## src/rtl/addatone_pkg.sv

```systemverilog
// Shared constants and types for the addatone ADC/controller path.
`timescale 1ns / 1ps

package addatone_pkg;

  localparam int unsigned ADC_WORD_BITS      = 16;
  localparam int unsigned ADC_TIMEOUT_CYCLES = 64;

  typedef logic [ADC_WORD_BITS-1:0] adc_word_t;

  // Receiver frame state: IDLE means no bits of the current frame held yet.
  typedef enum logic {
    StIdle,
    StShift
  } adc_rx_state_e;

endpackage

```

## src/rtl/sync_edge_detect.sv

```systemverilog
// Multi-flop synchroniser with a rising-edge strobe on the synchronised signal.
`timescale 1ns / 1ps

module sync_edge_detect #(
  parameter int unsigned STAGES = 2
) (
  input  logic clk,
  input  logic rstn,
  input  logic din,
  output logic dout,
  output logic rise
);

  logic [STAGES-1:0] sync_q;
  logic              last_q;

  // Shift the asynchronous input through the synchroniser chain and keep a
  // delayed copy of the last stage for edge detection.
  always_ff @(posedge clk or negedge rstn) begin
    if (!rstn) begin
      sync_q <= '0;
      last_q <= 1'b0;
    end else begin
      sync_q <= {sync_q[STAGES-2:0], din};
      last_q <= sync_q[STAGES-1];
    end
  end

  assign dout = sync_q[STAGES-1];
  assign rise = sync_q[STAGES-1] & ~last_q;

endmodule

```

## src/rtl/adc_spi_rx.sv

```systemverilog
// Deserialises MSB-first words from the chip-select-less ADC SPI link into the
// crystal_osc domain; an inactivity timeout drops truncated frames.
`timescale 1ns / 1ps

module adc_spi_rx
  import addatone_pkg::*;
#(
  parameter int unsigned WORD_BITS      = ADC_WORD_BITS,
  parameter int unsigned SYNC_STAGES    = 2,
  parameter int unsigned TIMEOUT_CYCLES = ADC_TIMEOUT_CYCLES
) (
  input  logic                 crystal_osc,
  input  logic                 rstn,
  input  logic                 adc_spi_clock,
  input  logic                 adc_spi_data,
  output logic [WORD_BITS-1:0] data_out,
  output logic                 data_valid,
  output logic                 frame_error,
  output logic                 busy
);

  localparam int unsigned CntW = $clog2(WORD_BITS);
  localparam int unsigned TmoW = $clog2(TIMEOUT_CYCLES + 1);

  localparam logic [CntW-1:0] LastBit = CntW'(WORD_BITS - 1);
  localparam logic [TmoW-1:0] TmoMax  = TmoW'(TIMEOUT_CYCLES);

  logic sck_rise;
  logic sck_sync_unused;
  logic sdi_sync;
  logic sdi_rise_unused;

  adc_rx_state_e        state_q, state_d;
  logic [CntW-1:0]      bit_cnt_q, bit_cnt_d;
  logic [WORD_BITS-1:0] shift_q, shift_d;
  logic [TmoW-1:0]      tmo_q, tmo_d;
  logic [WORD_BITS-1:0] data_q, data_d;
  logic                 valid_q, valid_d;
  logic                 ferr_q, ferr_d;

  // Equal-depth synchronisers keep MOSI aligned with the detected SCK edge.
  sync_edge_detect #(
    .STAGES (SYNC_STAGES)
  ) u_sck_sync (
    .clk  (crystal_osc),
    .rstn (rstn),
    .din  (adc_spi_clock),
    .dout (sck_sync_unused),
    .rise (sck_rise)
  );

  sync_edge_detect #(
    .STAGES (SYNC_STAGES)
  ) u_sdi_sync (
    .clk  (crystal_osc),
    .rstn (rstn),
    .din  (adc_spi_data),
    .dout (sdi_sync),
    .rise (sdi_rise_unused)
  );

  // Next-state logic: shift on each SCK rise, complete on the last bit, and
  // drop the frame once the timeout has saturated with no edge pending.
  always_comb begin
    state_d   = state_q;
    bit_cnt_d = bit_cnt_q;
    shift_d   = shift_q;
    tmo_d     = tmo_q;
    data_d    = data_q;
    valid_d   = 1'b0;
    ferr_d    = 1'b0;

    unique case (state_q)
      StIdle: begin
        tmo_d = '0;
        if (sck_rise) begin
          shift_d   = {shift_q[WORD_BITS-2:0], sdi_sync};
          bit_cnt_d = CntW'(1);
          state_d   = StShift;
        end
      end

      StShift: begin
        if (sck_rise) begin
          // An edge coinciding with expiry still counts as a valid bit.
          shift_d = {shift_q[WORD_BITS-2:0], sdi_sync};
          tmo_d   = '0;
          if (bit_cnt_q == LastBit) begin
            data_d    = {shift_q[WORD_BITS-2:0], sdi_sync};
            valid_d   = 1'b1;
            bit_cnt_d = '0;
            state_d   = StIdle;
          end else begin
            bit_cnt_d = bit_cnt_q + 1'b1;
          end
        end else if (tmo_q == TmoMax) begin
          shift_d   = '0;
          bit_cnt_d = '0;
          tmo_d     = '0;
          ferr_d    = 1'b1;
          state_d   = StIdle;
        end else begin
          tmo_d = tmo_q + 1'b1;
        end
      end

      default: state_d = StIdle;
    endcase
  end

  // Frame state, counters and registered outputs.
  always_ff @(posedge crystal_osc or negedge rstn) begin
    if (!rstn) begin
      state_q   <= StIdle;
      bit_cnt_q <= '0;
      shift_q   <= '0;
      tmo_q     <= '0;
      data_q    <= '0;
      valid_q   <= 1'b0;
      ferr_q    <= 1'b0;
    end else begin
      state_q   <= state_d;
      bit_cnt_q <= bit_cnt_d;
      shift_q   <= shift_d;
      tmo_q     <= tmo_d;
      data_q    <= data_d;
      valid_q   <= valid_d;
      ferr_q    <= ferr_d;
    end
  end

  assign data_out    = data_q;
  assign data_valid  = valid_q;
  assign frame_error = ferr_q;
  assign busy        = (state_q == StShift);

endmodule

```

## config.mk

```make
export PLATFORM = ihp-sg13g2
export DESIGN_NAME = adc_spi_rx
export DESIGN_NICKNAME = d
export VERILOG_FILES = /design/src/rtl/addatone_pkg.sv /design/src/rtl/sync_edge_detect.sv /design/src/rtl/adc_spi_rx.sv
export SDC_FILE = /design/constraint.sdc
export NUM_CORES = 1
export LEC_CHECK = 0
export BUFFER_PORTS_ARGS = -buffer_cell sg13g2_buf_2
export CORE_MARGIN = 20
export CORE_UTILIZATION = 45
export DETAILED_ROUTE_END_ITERATION = 12
export PLACE_DENSITY = 0.66
export SETUP_SLACK_MARGIN = 0.3
export SLEW_MARGIN = 20
export SYNTH_ARGS = -nofsm -noshare
export SYNTH_HDL_FRONTEND = slang
export SYNTH_SLANG_ARGS = --single-unit
```

## constraint.sdc

```tcl
create_clock -name crystal_osc -period 1.3 [get_ports crystal_osc]
set_input_delay 0.13 -clock crystal_osc [delete_from_list [all_inputs] [get_ports crystal_osc]]
set_output_delay 0.13 -clock crystal_osc [all_outputs]
set_load 0.03 [all_outputs]
```

==> reports/metrics.yaml, run 1 <==
global_routing:
  antenna_found_initial: 0
  grt_pass1_wl_um: 8680
  track_usage: 0.0456
  grt_overflow: 0
  first_global_vias: 1364
  grt_max_degree: 9
clock_tree:
  clk_latency_ps: 230
  numCtsBuffers: 9
  cts-root-buf: "buf_4"
  tritoncts: "built"
  clock_path_buffers: 2
  clock-sinks: 50
  htree_levels: 3
  path_clk_slew_ps: 50
timing:
  clock_skew_ps: 6.72
  relSlewSlack: 0.919
  post-route-period-util: 0.782
  drv_fanout: 0
  finalHoldViolCount: 0
  fin_setup_tns_ps: 0
  drv_slew: 0
  setup_viol: 0
  fmax_mhz: 983
  rsz0062_at_grt: "yes"
  post-route-min-period_ps: 1020
  tightest_slew_ps: 204
routing:
  drtAntennaViolNets: 0
  metal2_length_um: 3130
  first_pass_iters: 4
  vias: 1297
  wl_per_cell_um: 24.3
  drt_iter0_markers: 34
  wl_metal4_um: 74
  wl_metal3_um: 2240
  drcViolationCount: 0
  viasPerCell: 5.79
  finalWirelength_um: 5440
synth:
  ys_seq_area_frac: 0.666
  syn_area_um2: 3680
  synth_comb_area_leader: "simple AND/OR/NAND/NOR gates"
  yosysWarnings: 1
  synth_seq_cells: 50
  synth-compound-area-share: 0.0548
  synthSimpleGateAreaFrac: 0.138
  synthXorXnorAreaFrac: 0.0355
  avgSynthCellArea_um2: 22.3
  syn-num-nets: 169
  muxShareOfSynthArea: 0.0839
  synth_cell_types: 20
  synthCells: 165
floorplanning:
  num_rows: 23
  io_pins: 23
  die-area_um2: 17000
  tapCellCount: 0
  core_area_um2: 7850
  die_w_um: 130
  initial_core_util: 0.469
  fp.dieH_um: 130
placement:
  dp_hpwl_um: 4020
  portBuffers: 22
  gp_congestion: 0.495
  dpl.cell_count: 202
power:
  power.leakage_nw: 244
  worst_ir_drop_vdd_mv: 4.51
  powerDensity_nw_per_um2: 732
  fin_total_pwr_w: 0.00311
finish:
  seqCellArea_um2: 2460
  antennaDiodeCount: 0
  num-fill-cells: 433
  multi_input_area_um2: 1160
  syn_to_final_growth_pct: 15.4
  fin_cells: 224
  finalNetCount: 223
  drive_above_1_share: 0.223
run_status:
  status: "finished, final reports clean"
min_path:
  hold_path.class: "reg2reg"
critical_path:
  critical_path.endpoint_type: "flop"
  crit_chain: "or4_1 > nor4_2 > buf_1 > nor2_2 > a21o_1"
  cp.required_ps: 1410
  cpPeakStageDelay_ps: 230
  slowest_stage: "or4_1"
  criticalPathCategory: "reg2reg"
  cp.arrival_ps: 1130
  critical_path.startpoint_type: "flop"
  crit_fanout: 4
run:
  timing.max_cap.violations: 0
[registers in the layout (all words and copies together), names as in the netlist]
register           count
busy                   1
tmo_q                  7
frame_error            1
data_valid             1
data_out              16
u_sck_sync.last_q      1
u_sck_sync.sync_q      2
shift_q               15
bit_cnt_q              4
u_sdi_sync.sync_q      2
[per-layer routing]
metal,global-route usage,part of all wire
Metal2,0.121,0.58
Metal3,0.0683,0.41
Metal4,0,0.014
Metal5,0,0
[repair_timing]
item,in CTS,in global routing
pin swaps,1,8
hold endpoints to repair,2,0
hold buffers,2,0
setup endpoints to repair,34,43
resized for setup,5,9
setup buffers,1,3
[cells by family after synthesis]
logic type,count (synthesis)
DFF,50
muxes,17
and+or+nand+nor,61
buffers and inverters,7
xor gates and xnor gates,9
AOI/OAI and AO/OA,21
[area by class of cell]
cell class	count	share of cell area
clock inverter	6	0.00769
sequential	50	0.579
clock buffer	10	0.0325
multi-input combinational	108	0.274
inverter	1	0.00128
timing repair buffer	49	0.105
[per-stage QoR]
step                hold slack [ps]  instance area [µm²]  utilization  setup slack, ps
floorplan                       162                 3690            -              239
global route                    202                 4250        0.541              237
finish                          191                 4250        0.541              283
global placement                184                 3960        0.505              248
detailed placement              186                 3960        0.505              215
CTS                             195                 4190        0.535              215
[report_power, final]
group / switching [W] / total [W] / internal (W)
logic: 0.0000980 / 0.000183 / 0.0000846
registers: 0.0000716 / 0.00232 / 0.00225
clock network: 0.000322 / 0.000599 / 0.000277
total: 0.000491 / 0.00311 / 0.00261
[worst max-delay path: cells and delay by family, from the launching register on]
kind | cells | cell delay [ps]
AND/OR/NAND/NOR | 3 | 470
AO/OA/AOI/OAI | 1 | 110
flip-flops | 1 | 200
buffers and inverters | 1 | 120
[cells in the mapped netlist (all sizes together)]
cell type	instances	area share
and4	1	0.0044
nor4	1	0.0059
inv	1	0.0015
nor2b	2	0.0049
xor2	6	0.024
nand2b	2	0.0049
nor3	5	0.014
nand3	3	0.0074
or4	1	0.0039
buf	6	0.021
xnor2	3	0.012
mux2	17	0.084
o21ai	18	0.044
dfrbpq	50	0.67
nand2	36	0.071
nor2	10	0.021
a21o	3	0.010
[cells in the final DEF, fill, tap and decap left out, drive strengths merged]
cell type / count
or4: 1
dfrbpq: 50
xor2: 6
a21o: 3
dlygate4sd3: 2
nand2: 36
o21ai: 18
nor3: 5
and4: 1
xnor2: 3
mux2: 17
nand2b: 2
nor2b: 2
nand3: 3
buf: 57
nor4: 1
inv: 7
nor2: 10
[path summary, 6_finish.rpt]
path	from	end	slack [ps]	depth (start not counted)
worst max register to register	tmo_q[2]	bit_cnt_q[3]	280	5
worst min-delay path	u_sdi_sync.sync_q[0]	u_sdi_sync.sync_q[1]	190	0
min in group asynchronous	rstn	bit_cnt_q[1]	260	2
worst max-delay path	tmo_q[2]	bit_cnt_q[3]	280	5
max in group asynchronous	rstn	data_out[4]	730	3
worst min register to register	u_sdi_sync.sync_q[0]	u_sdi_sync.sync_q[1]	190	0
No activity file was read; power rests on OpenSTA's default activity.
==> inputs of run 2 (changes only) <==
--- a/config.mk
+++ b/config.mk
@@ -5,6 +5,7 @@
 export SDC_FILE = /design/constraint.sdc
 export NUM_CORES = 1
 export LEC_CHECK = 0
+export ABC_AREA = 1
 export BUFFER_PORTS_ARGS = -buffer_cell sg13g2_buf_2
 export CORE_MARGIN = 20
 export CORE_UTILIZATION = 45
==> constraint.sdc (replaced) <==
create_clock -name crystal_osc -period 0.95 [get_ports crystal_osc]
set_input_delay 0.095 -clock crystal_osc [delete_from_list [all_inputs] [get_ports crystal_osc]]
set_output_delay 0.095 -clock crystal_osc [all_outputs]
set_load 0.03 [all_outputs]
==> reports/metrics.yaml, run 2 <==
run_status:
  status: "finished, final reports clean"
routing:
  first_pass_iters: 4  # unchanged
  finalWirelength_um: 6140  # +13%
  wl_per_cell_um: 21.3  # -12%
  vias: 1555  # +20%
  drtAntennaViolNets: 0  # unchanged
  viasPerCell: 5.38  # -7.1%
  drt_iter0_markers: 56  # +65%
  drcViolationCount: 0  # unchanged
min_path:
  hold_path.class: "in2async"
clock_tree:
  path_clk_slew_ps: 50  # about the same
  cts-root-buf: "buf_4"
  tritoncts: "built"
  htree_levels: 3  # unchanged
  clock-sinks: 50  # unchanged
  clk_latency_ps: 240  # about the same
  numCtsBuffers: 9  # unchanged
  clock_path_buffers: 2  # unchanged
synth:
  synth_area_leaders: "dfrbpq_1, o21ai_1, nand2_1"
  synthCells: 193  # +17%
  synth_top_area_cell: "dfrbpq_1"
  synth_cell_types: 21  # +5.0%
  syn-num-nets: 197  # +17%
  synth_most_common_cell: "dfrbpq_1"
  ys_top_cells_by_count: "dfrbpq_1, nand2_1, o21ai_1"
  ys_seq_area_frac: 0.681  # +0.0155
  yosysWarnings: 1  # unchanged
  synth_seq_cells: 50  # unchanged
  ys.flop_type: "dfrbpq_1"
  netlist.area_leader.share: 0.681  # +0.0155
  avgSynthCellArea_um2: 18.6  # -16%
  syn_area_um2: 3590  # -2.3%
placement:
  dp_hpwl_um: 3840  # -4.3%
  portBuffers: 22  # unchanged
  gp_congestion: 0.480  # -3.1%
timing:
  post-route-min-period_ps: 933  # -83.8 ps
  rsz0062_at_grt: "yes"
  hold_slack_ps: 71.3  # -120 ps
  tightest_slew_ps: 225  # +21.1 ps
  relSlewSlack: 0.910  # -0.00840
  post-route-period-util: 0.983  # +0.200
  drv_fanout: 0  # unchanged
  drv_slew: 0  # unchanged
  clock_skew_ps: 3.78  # -2.94 ps
  fmax_mhz: 1070  # +9.0%
  setup_viol: 0  # unchanged
  finalHoldViolCount: 0  # unchanged
finish:
  finalNetCount: 289  # +30%
  largest_reg_flops: 16  # unchanged
  num-fill-cells: 338  # -22%
  drive_above_1_share: 0.381  # +0.157
  mostFrequentLayoutCells: "buf_1, o21ai_1, nand2_1"
  syn_to_final_growth_pct: 39.0
  antennaDiodeCount: 0  # unchanged
  layout_commonest_cell: "buf_1"
critical_path:
  cp.arrival_ps: 1060  # -70 ps
  critical_path.endpoint_type: "flop"
  criticalPathCategory: "reg2reg"
  critical_path.startpoint_type: "flop"
  crit_fanout: 2  # -2
  cp.required_ps: 1070  # -340 ps
floorplanning:
  die_w_um: 129  # -0.79%
  fp.dieH_um: 129  # -0.79%
  tapCellCount: 0  # unchanged
  initial_core_util: 0.487  # +0.0180
  core_area_um2: 7380  # -5.9%
  die-area_um2: 16700  # -1.6%
  io_pins: 23  # unchanged
  num_rows: 22  # -4.3%
global_routing:
  first_global_vias: 1554  # +14%
  grt_pass1_wl_um: 9250  # +6.6%
  grt_max_degree: 9  # unchanged
  grt_overflow: 0  # unchanged
  antenna_found_initial: 0  # unchanged
  track_usage: 0.0518  # +0.00620
power:
  power_switching_share: 0.181  # +0.0229
  power.leakage_nw: 194  # -21%
  p_clk_frac: 0.175  # -0.018
  pwr-share-seq: 0.704  # -0.044
  switching_power_w: 0.000852  # +73%
  intPower_w: 0.00385  # +47%
  combPwrFrac: 0.122  # +0.063
  powerDensity_nw_per_um2: 942  # +29%
  worst_ir_drop_vdd_mv: 6.95  # +54%
  fin_total_pwr_w: 0.00470  # +51%
run:
  timing.max_cap.violations: 0  # unchanged
-- run 2: path summary, 6_finish.rpt --
check,from,to,slack [ps],cells past startpoint
max reg2reg,bit_cnt_q[1],bit_cnt_q[3],20,8
max in group asynchronous,rstn,tmo_q[1],550,3
max,bit_cnt_q[1],bit_cnt_q[3],20,8
min in group crystal_osc,u_sdi_sync.sync_q[0],u_sdi_sync.sync_q[1],200,0
min reg2reg,u_sdi_sync.sync_q[0],u_sdi_sync.sync_q[1],200,0
min,rstn,shift_q[6],70,1
-- run 2: layout make-up --
cell class                      count  area [µm²]  share of cell area
Clock buffer                        9         131              0.0262
Multi-Input combinational cell    109        1020               0.204
Clock inverter                      6        32.7             0.00654
Inverter                           29         181              0.0363
Timing Repair Buffer               86        1140               0.227
Sequential cell                    50        2500               0.500
-- run 2: power groups by stage --
stage	clock (W)	combinational [W]	sequential, W
finish	0.000821	0.000572	0.00331
global placement	0	0.000412	0.00331
detailed placement	0	0.000415	0.00331
global route	0.000935	0.000636	0.00333
CTS	0.000844	0.000492	0.00331
floorplan	0	0.000247	0.00333
-- run 2: cell families after synthesis --
logic type,Yosys count,synth area share
flops,50,0.681
simple gates,69,0.154
compound gates,39,0.0994
xor+xnor,1,0.00404
buf+inv,34,0.0606
-- run 2: per-stage QoR --
step	setup WS [ps]	utilization	setup TNS, ps	instances	cell area [µm²]
after floorplan	102	-	0	193	3640
after global placement	37.5	0.540	0	232	3990
after detailed placement	18.4	0.540	0	232	3990
after CTS	33.5	0.625	0	269	4620
after global routing	-45.3	0.676	-249	289	5000
final	16.6	0.676	0	289	5000
-- run 2: per-layer routing --
metal / global-route usage / wire, µm / vias up
Metal5: 0 / 0 / -
Metal4: 0 / 60 / 0
Metal3: 0.0830 / 2510 / 10
Metal2: 0.129 / 3580 / 699
Metal1: - / - / 846
-- run 2: what timing repair did --
action	in CTS	in global routing
setup endpoints to repair	57	64
setup buffers	20	20
gates resized for setup	61	42
pin swaps	8	7
hold buffers	2	0
endpoints found under the hold margin	2	0
-- run 2: worst max-delay path, stage by stage (launching register included) --
cell      delay (ps)
dfrbpq_1         190
nand3_1          120
nor2_2            90
buf_1             90
buf_2             80
buf_2             70
buf_1             60
nand3b_1          70
o21ai_1           40
==> inputs of run 3 (changes only) <==
--- a/config.mk
+++ b/config.mk
@@ -10,6 +10,7 @@
 export CORE_MARGIN = 20
 export CORE_UTILIZATION = 45
 export DETAILED_ROUTE_END_ITERATION = 12
+export MAX_ROUTING_LAYER = Metal4
 export PLACE_DENSITY = 0.66
 export SETUP_SLACK_MARGIN = 0.3
 export SLEW_MARGIN = 20
==> reports/metrics.yaml, run 3 (synthesis results as in run 2) <==
placement:
  dp_hpwl_um: 3840  # unchanged
  portBuffers: 22  # unchanged
  dpl_cell_area_um2: 3990  # unchanged
  gp_congestion: 0.590  # +23%
  dpl.cell_count: 232  # unchanged
finish:
  num-fill-cells: 338  # unchanged
  final_util: 0.676  # unchanged
  design_area_um2: 5000  # unchanged
  antennaDiodeCount: 0  # unchanged
  largest_reg_flops: 16  # unchanged
  layout_commonest_cell: "buf_1"
  syn_to_final_growth_pct: 39.0  # unchanged
  mostFrequentLayoutCells: "buf_1, o21ai_1, nand2_1"
  drive_above_1_share: 0.381  # unchanged
  finalNetCount: 289  # unchanged
  fin_cells: 289  # unchanged
clock_tree:
  numCtsBuffers: 9  # unchanged
  clock_path_buffers: 2  # unchanged
  cts-root-buf: "buf_4"
  clock-sinks: 50  # unchanged
  htree_levels: 3  # unchanged
  tritoncts: "built"
  clk_latency_ps: 240  # about the same
  path_clk_slew_ps: 50  # about the same
timing:
  clock_skew_ps: 3.71  # -0.0711 ps
  fin_setup_tns_ps: 0  # unchanged
  hold_slack_ps: 72.7  # +1.43 ps
  finalHoldViolCount: 0  # unchanged
  relSlewSlack: 0.911  # about the same
  setup_viol: 0  # unchanged
  post-route-min-period_ps: 932  # -1.31 ps
  tightest_slew_ps: 224  # -0.606 ps
  drv_slew: 0  # unchanged
  drv_fanout: 0  # unchanged
  rsz0062_at_grt: "yes"
  fmax_mhz: 1070  # +0.14%
  post-route-period-util: 0.981  # -0.00138
global_routing:
  antenna_found_initial: 0  # unchanged
  first_global_vias: 1561  # +0.45%
  track_usage: 0.0715  # +0.0197
  grt_overflow: 0  # unchanged
  grt_pass1_wl_um: 9240  # -0.16%
  grt_max_degree: 9  # unchanged
floorplanning:
  initial_core_util: 0.487  # unchanged
  core_area_um2: 7380  # unchanged
  die-area_um2: 16700  # unchanged
  die_w_um: 129  # unchanged
  fp.dieH_um: 129  # unchanged
  io_pins: 23  # unchanged
  tapCellCount: 0  # unchanged
  num_rows: 22  # unchanged
critical_path:
  critPathTopFamily: "buffers and inverters"
  crit_fanout: 2  # unchanged
  critical_path.endpoint_type: "flop"
  crit_chain: "nand3_1 > nor2_2 > buf_1 > buf_2 > buf_2 > buf_1 > nand3b_1 > o21ai_1"
  slowest_stage: "dfrbpq_1"
  cp.required_ps: 1070  # about the same
  cp.arrival_ps: 1050  # about the same
  cp.buffers_inverters: 4  # unchanged
  critical_path.startpoint_type: "flop"
  cpPeakStageDelay_ps: 190  # about the same
  criticalPathCategory: "reg2reg"
routing:
  vias: 1539  # -1.0%
  first_pass_iters: 4  # unchanged
  drt_iter0_markers: 62  # +11%
  viasPerCell: 5.33  # -1.0%
  wl_per_cell_um: 21.1  # -0.65%
  drtAntennaViolNets: 0  # unchanged
  finalWirelength_um: 6100  # -0.65%
  drcViolationCount: 0  # unchanged
run:
  timing.max_cap.violations: 0  # unchanged
run_status:
  status: "finished, final reports clean"
power:
  worst_ir_drop_vdd_mv: 6.96  # about the same
  power.leakage_nw: 194  # unchanged
  powerDensity_nw_per_um2: 941  # about the same
min_path:
  hold_path.class: "in2async"
## run 3: per-stage QoR
step / power, W / setup slack, ps
6_report: 0.00470 / 17.9
5_1_grt: 0.00489 / -45.3
4_1_cts: 0.00464 / 33.5
3_5_place_dp: 0.00373 / 18.4
3_3_place_gp: 0.00372 / 37.5
2_1_floorplan: 0.00357 / 102
## run 3: worst paths after layout
check | start | cells past startpoint | end | slack [ps]
max reg2reg | bit_cnt_q[1] | 8 | bit_cnt_q[3] | 20
max | bit_cnt_q[1] | 8 | bit_cnt_q[3] | 20
min | rstn | 1 | shift_q[12] | 70
max in group asynchronous | rstn | 3 | tmo_q[1] | 550
min in group crystal_osc | u_sdi_sync.sync_q[0] | 0 | u_sdi_sync.sync_q[1] | 200
min reg2reg | u_sdi_sync.sync_q[0] | 0 | u_sdi_sync.sync_q[1] | 200
## run 3: repair_timing
action,in CTS,in global routing
hold buffers,2,0
cloned,0,0
pin swaps,8,7
endpoints found under the setup margin,57,64
hold endpoints to repair,2,0
setup buffers,20,20
gates resized for setup,61,42
## run 3: area by class of cell
| cell class | instances | area, µm² | area share |
|---|---|---|---|
| multi-input cells | 109 | 1020 | 0.204 |
| clock buffers | 9 | 131 | 0.0262 |
| inverters | 29 | 181 | 0.0363 |
| repair buffers | 86 | 1140 | 0.227 |
| clock inverters | 6 | 32.7 | 0.00654 |
| flip-flops and latches | 50 | 2500 | 0.500 |
## run 3: power breakdown
group,switching [W],internal [W]
Combinational,0.000295,0.000276
Clock,0.000451,0.000368
Sequential,0.000103,0.00321
Total,0.000849,0.00385
## run 3: metal layers
layer	up-vias	track usage	wire length, µm	part of all wire
Metal1	844	-	-	-
Metal2	683	0.128	3570	0.59
Metal5	-	-	0	0
Metal4	0	0	63	0.010
Metal3	12	0.0830	2470	0.40
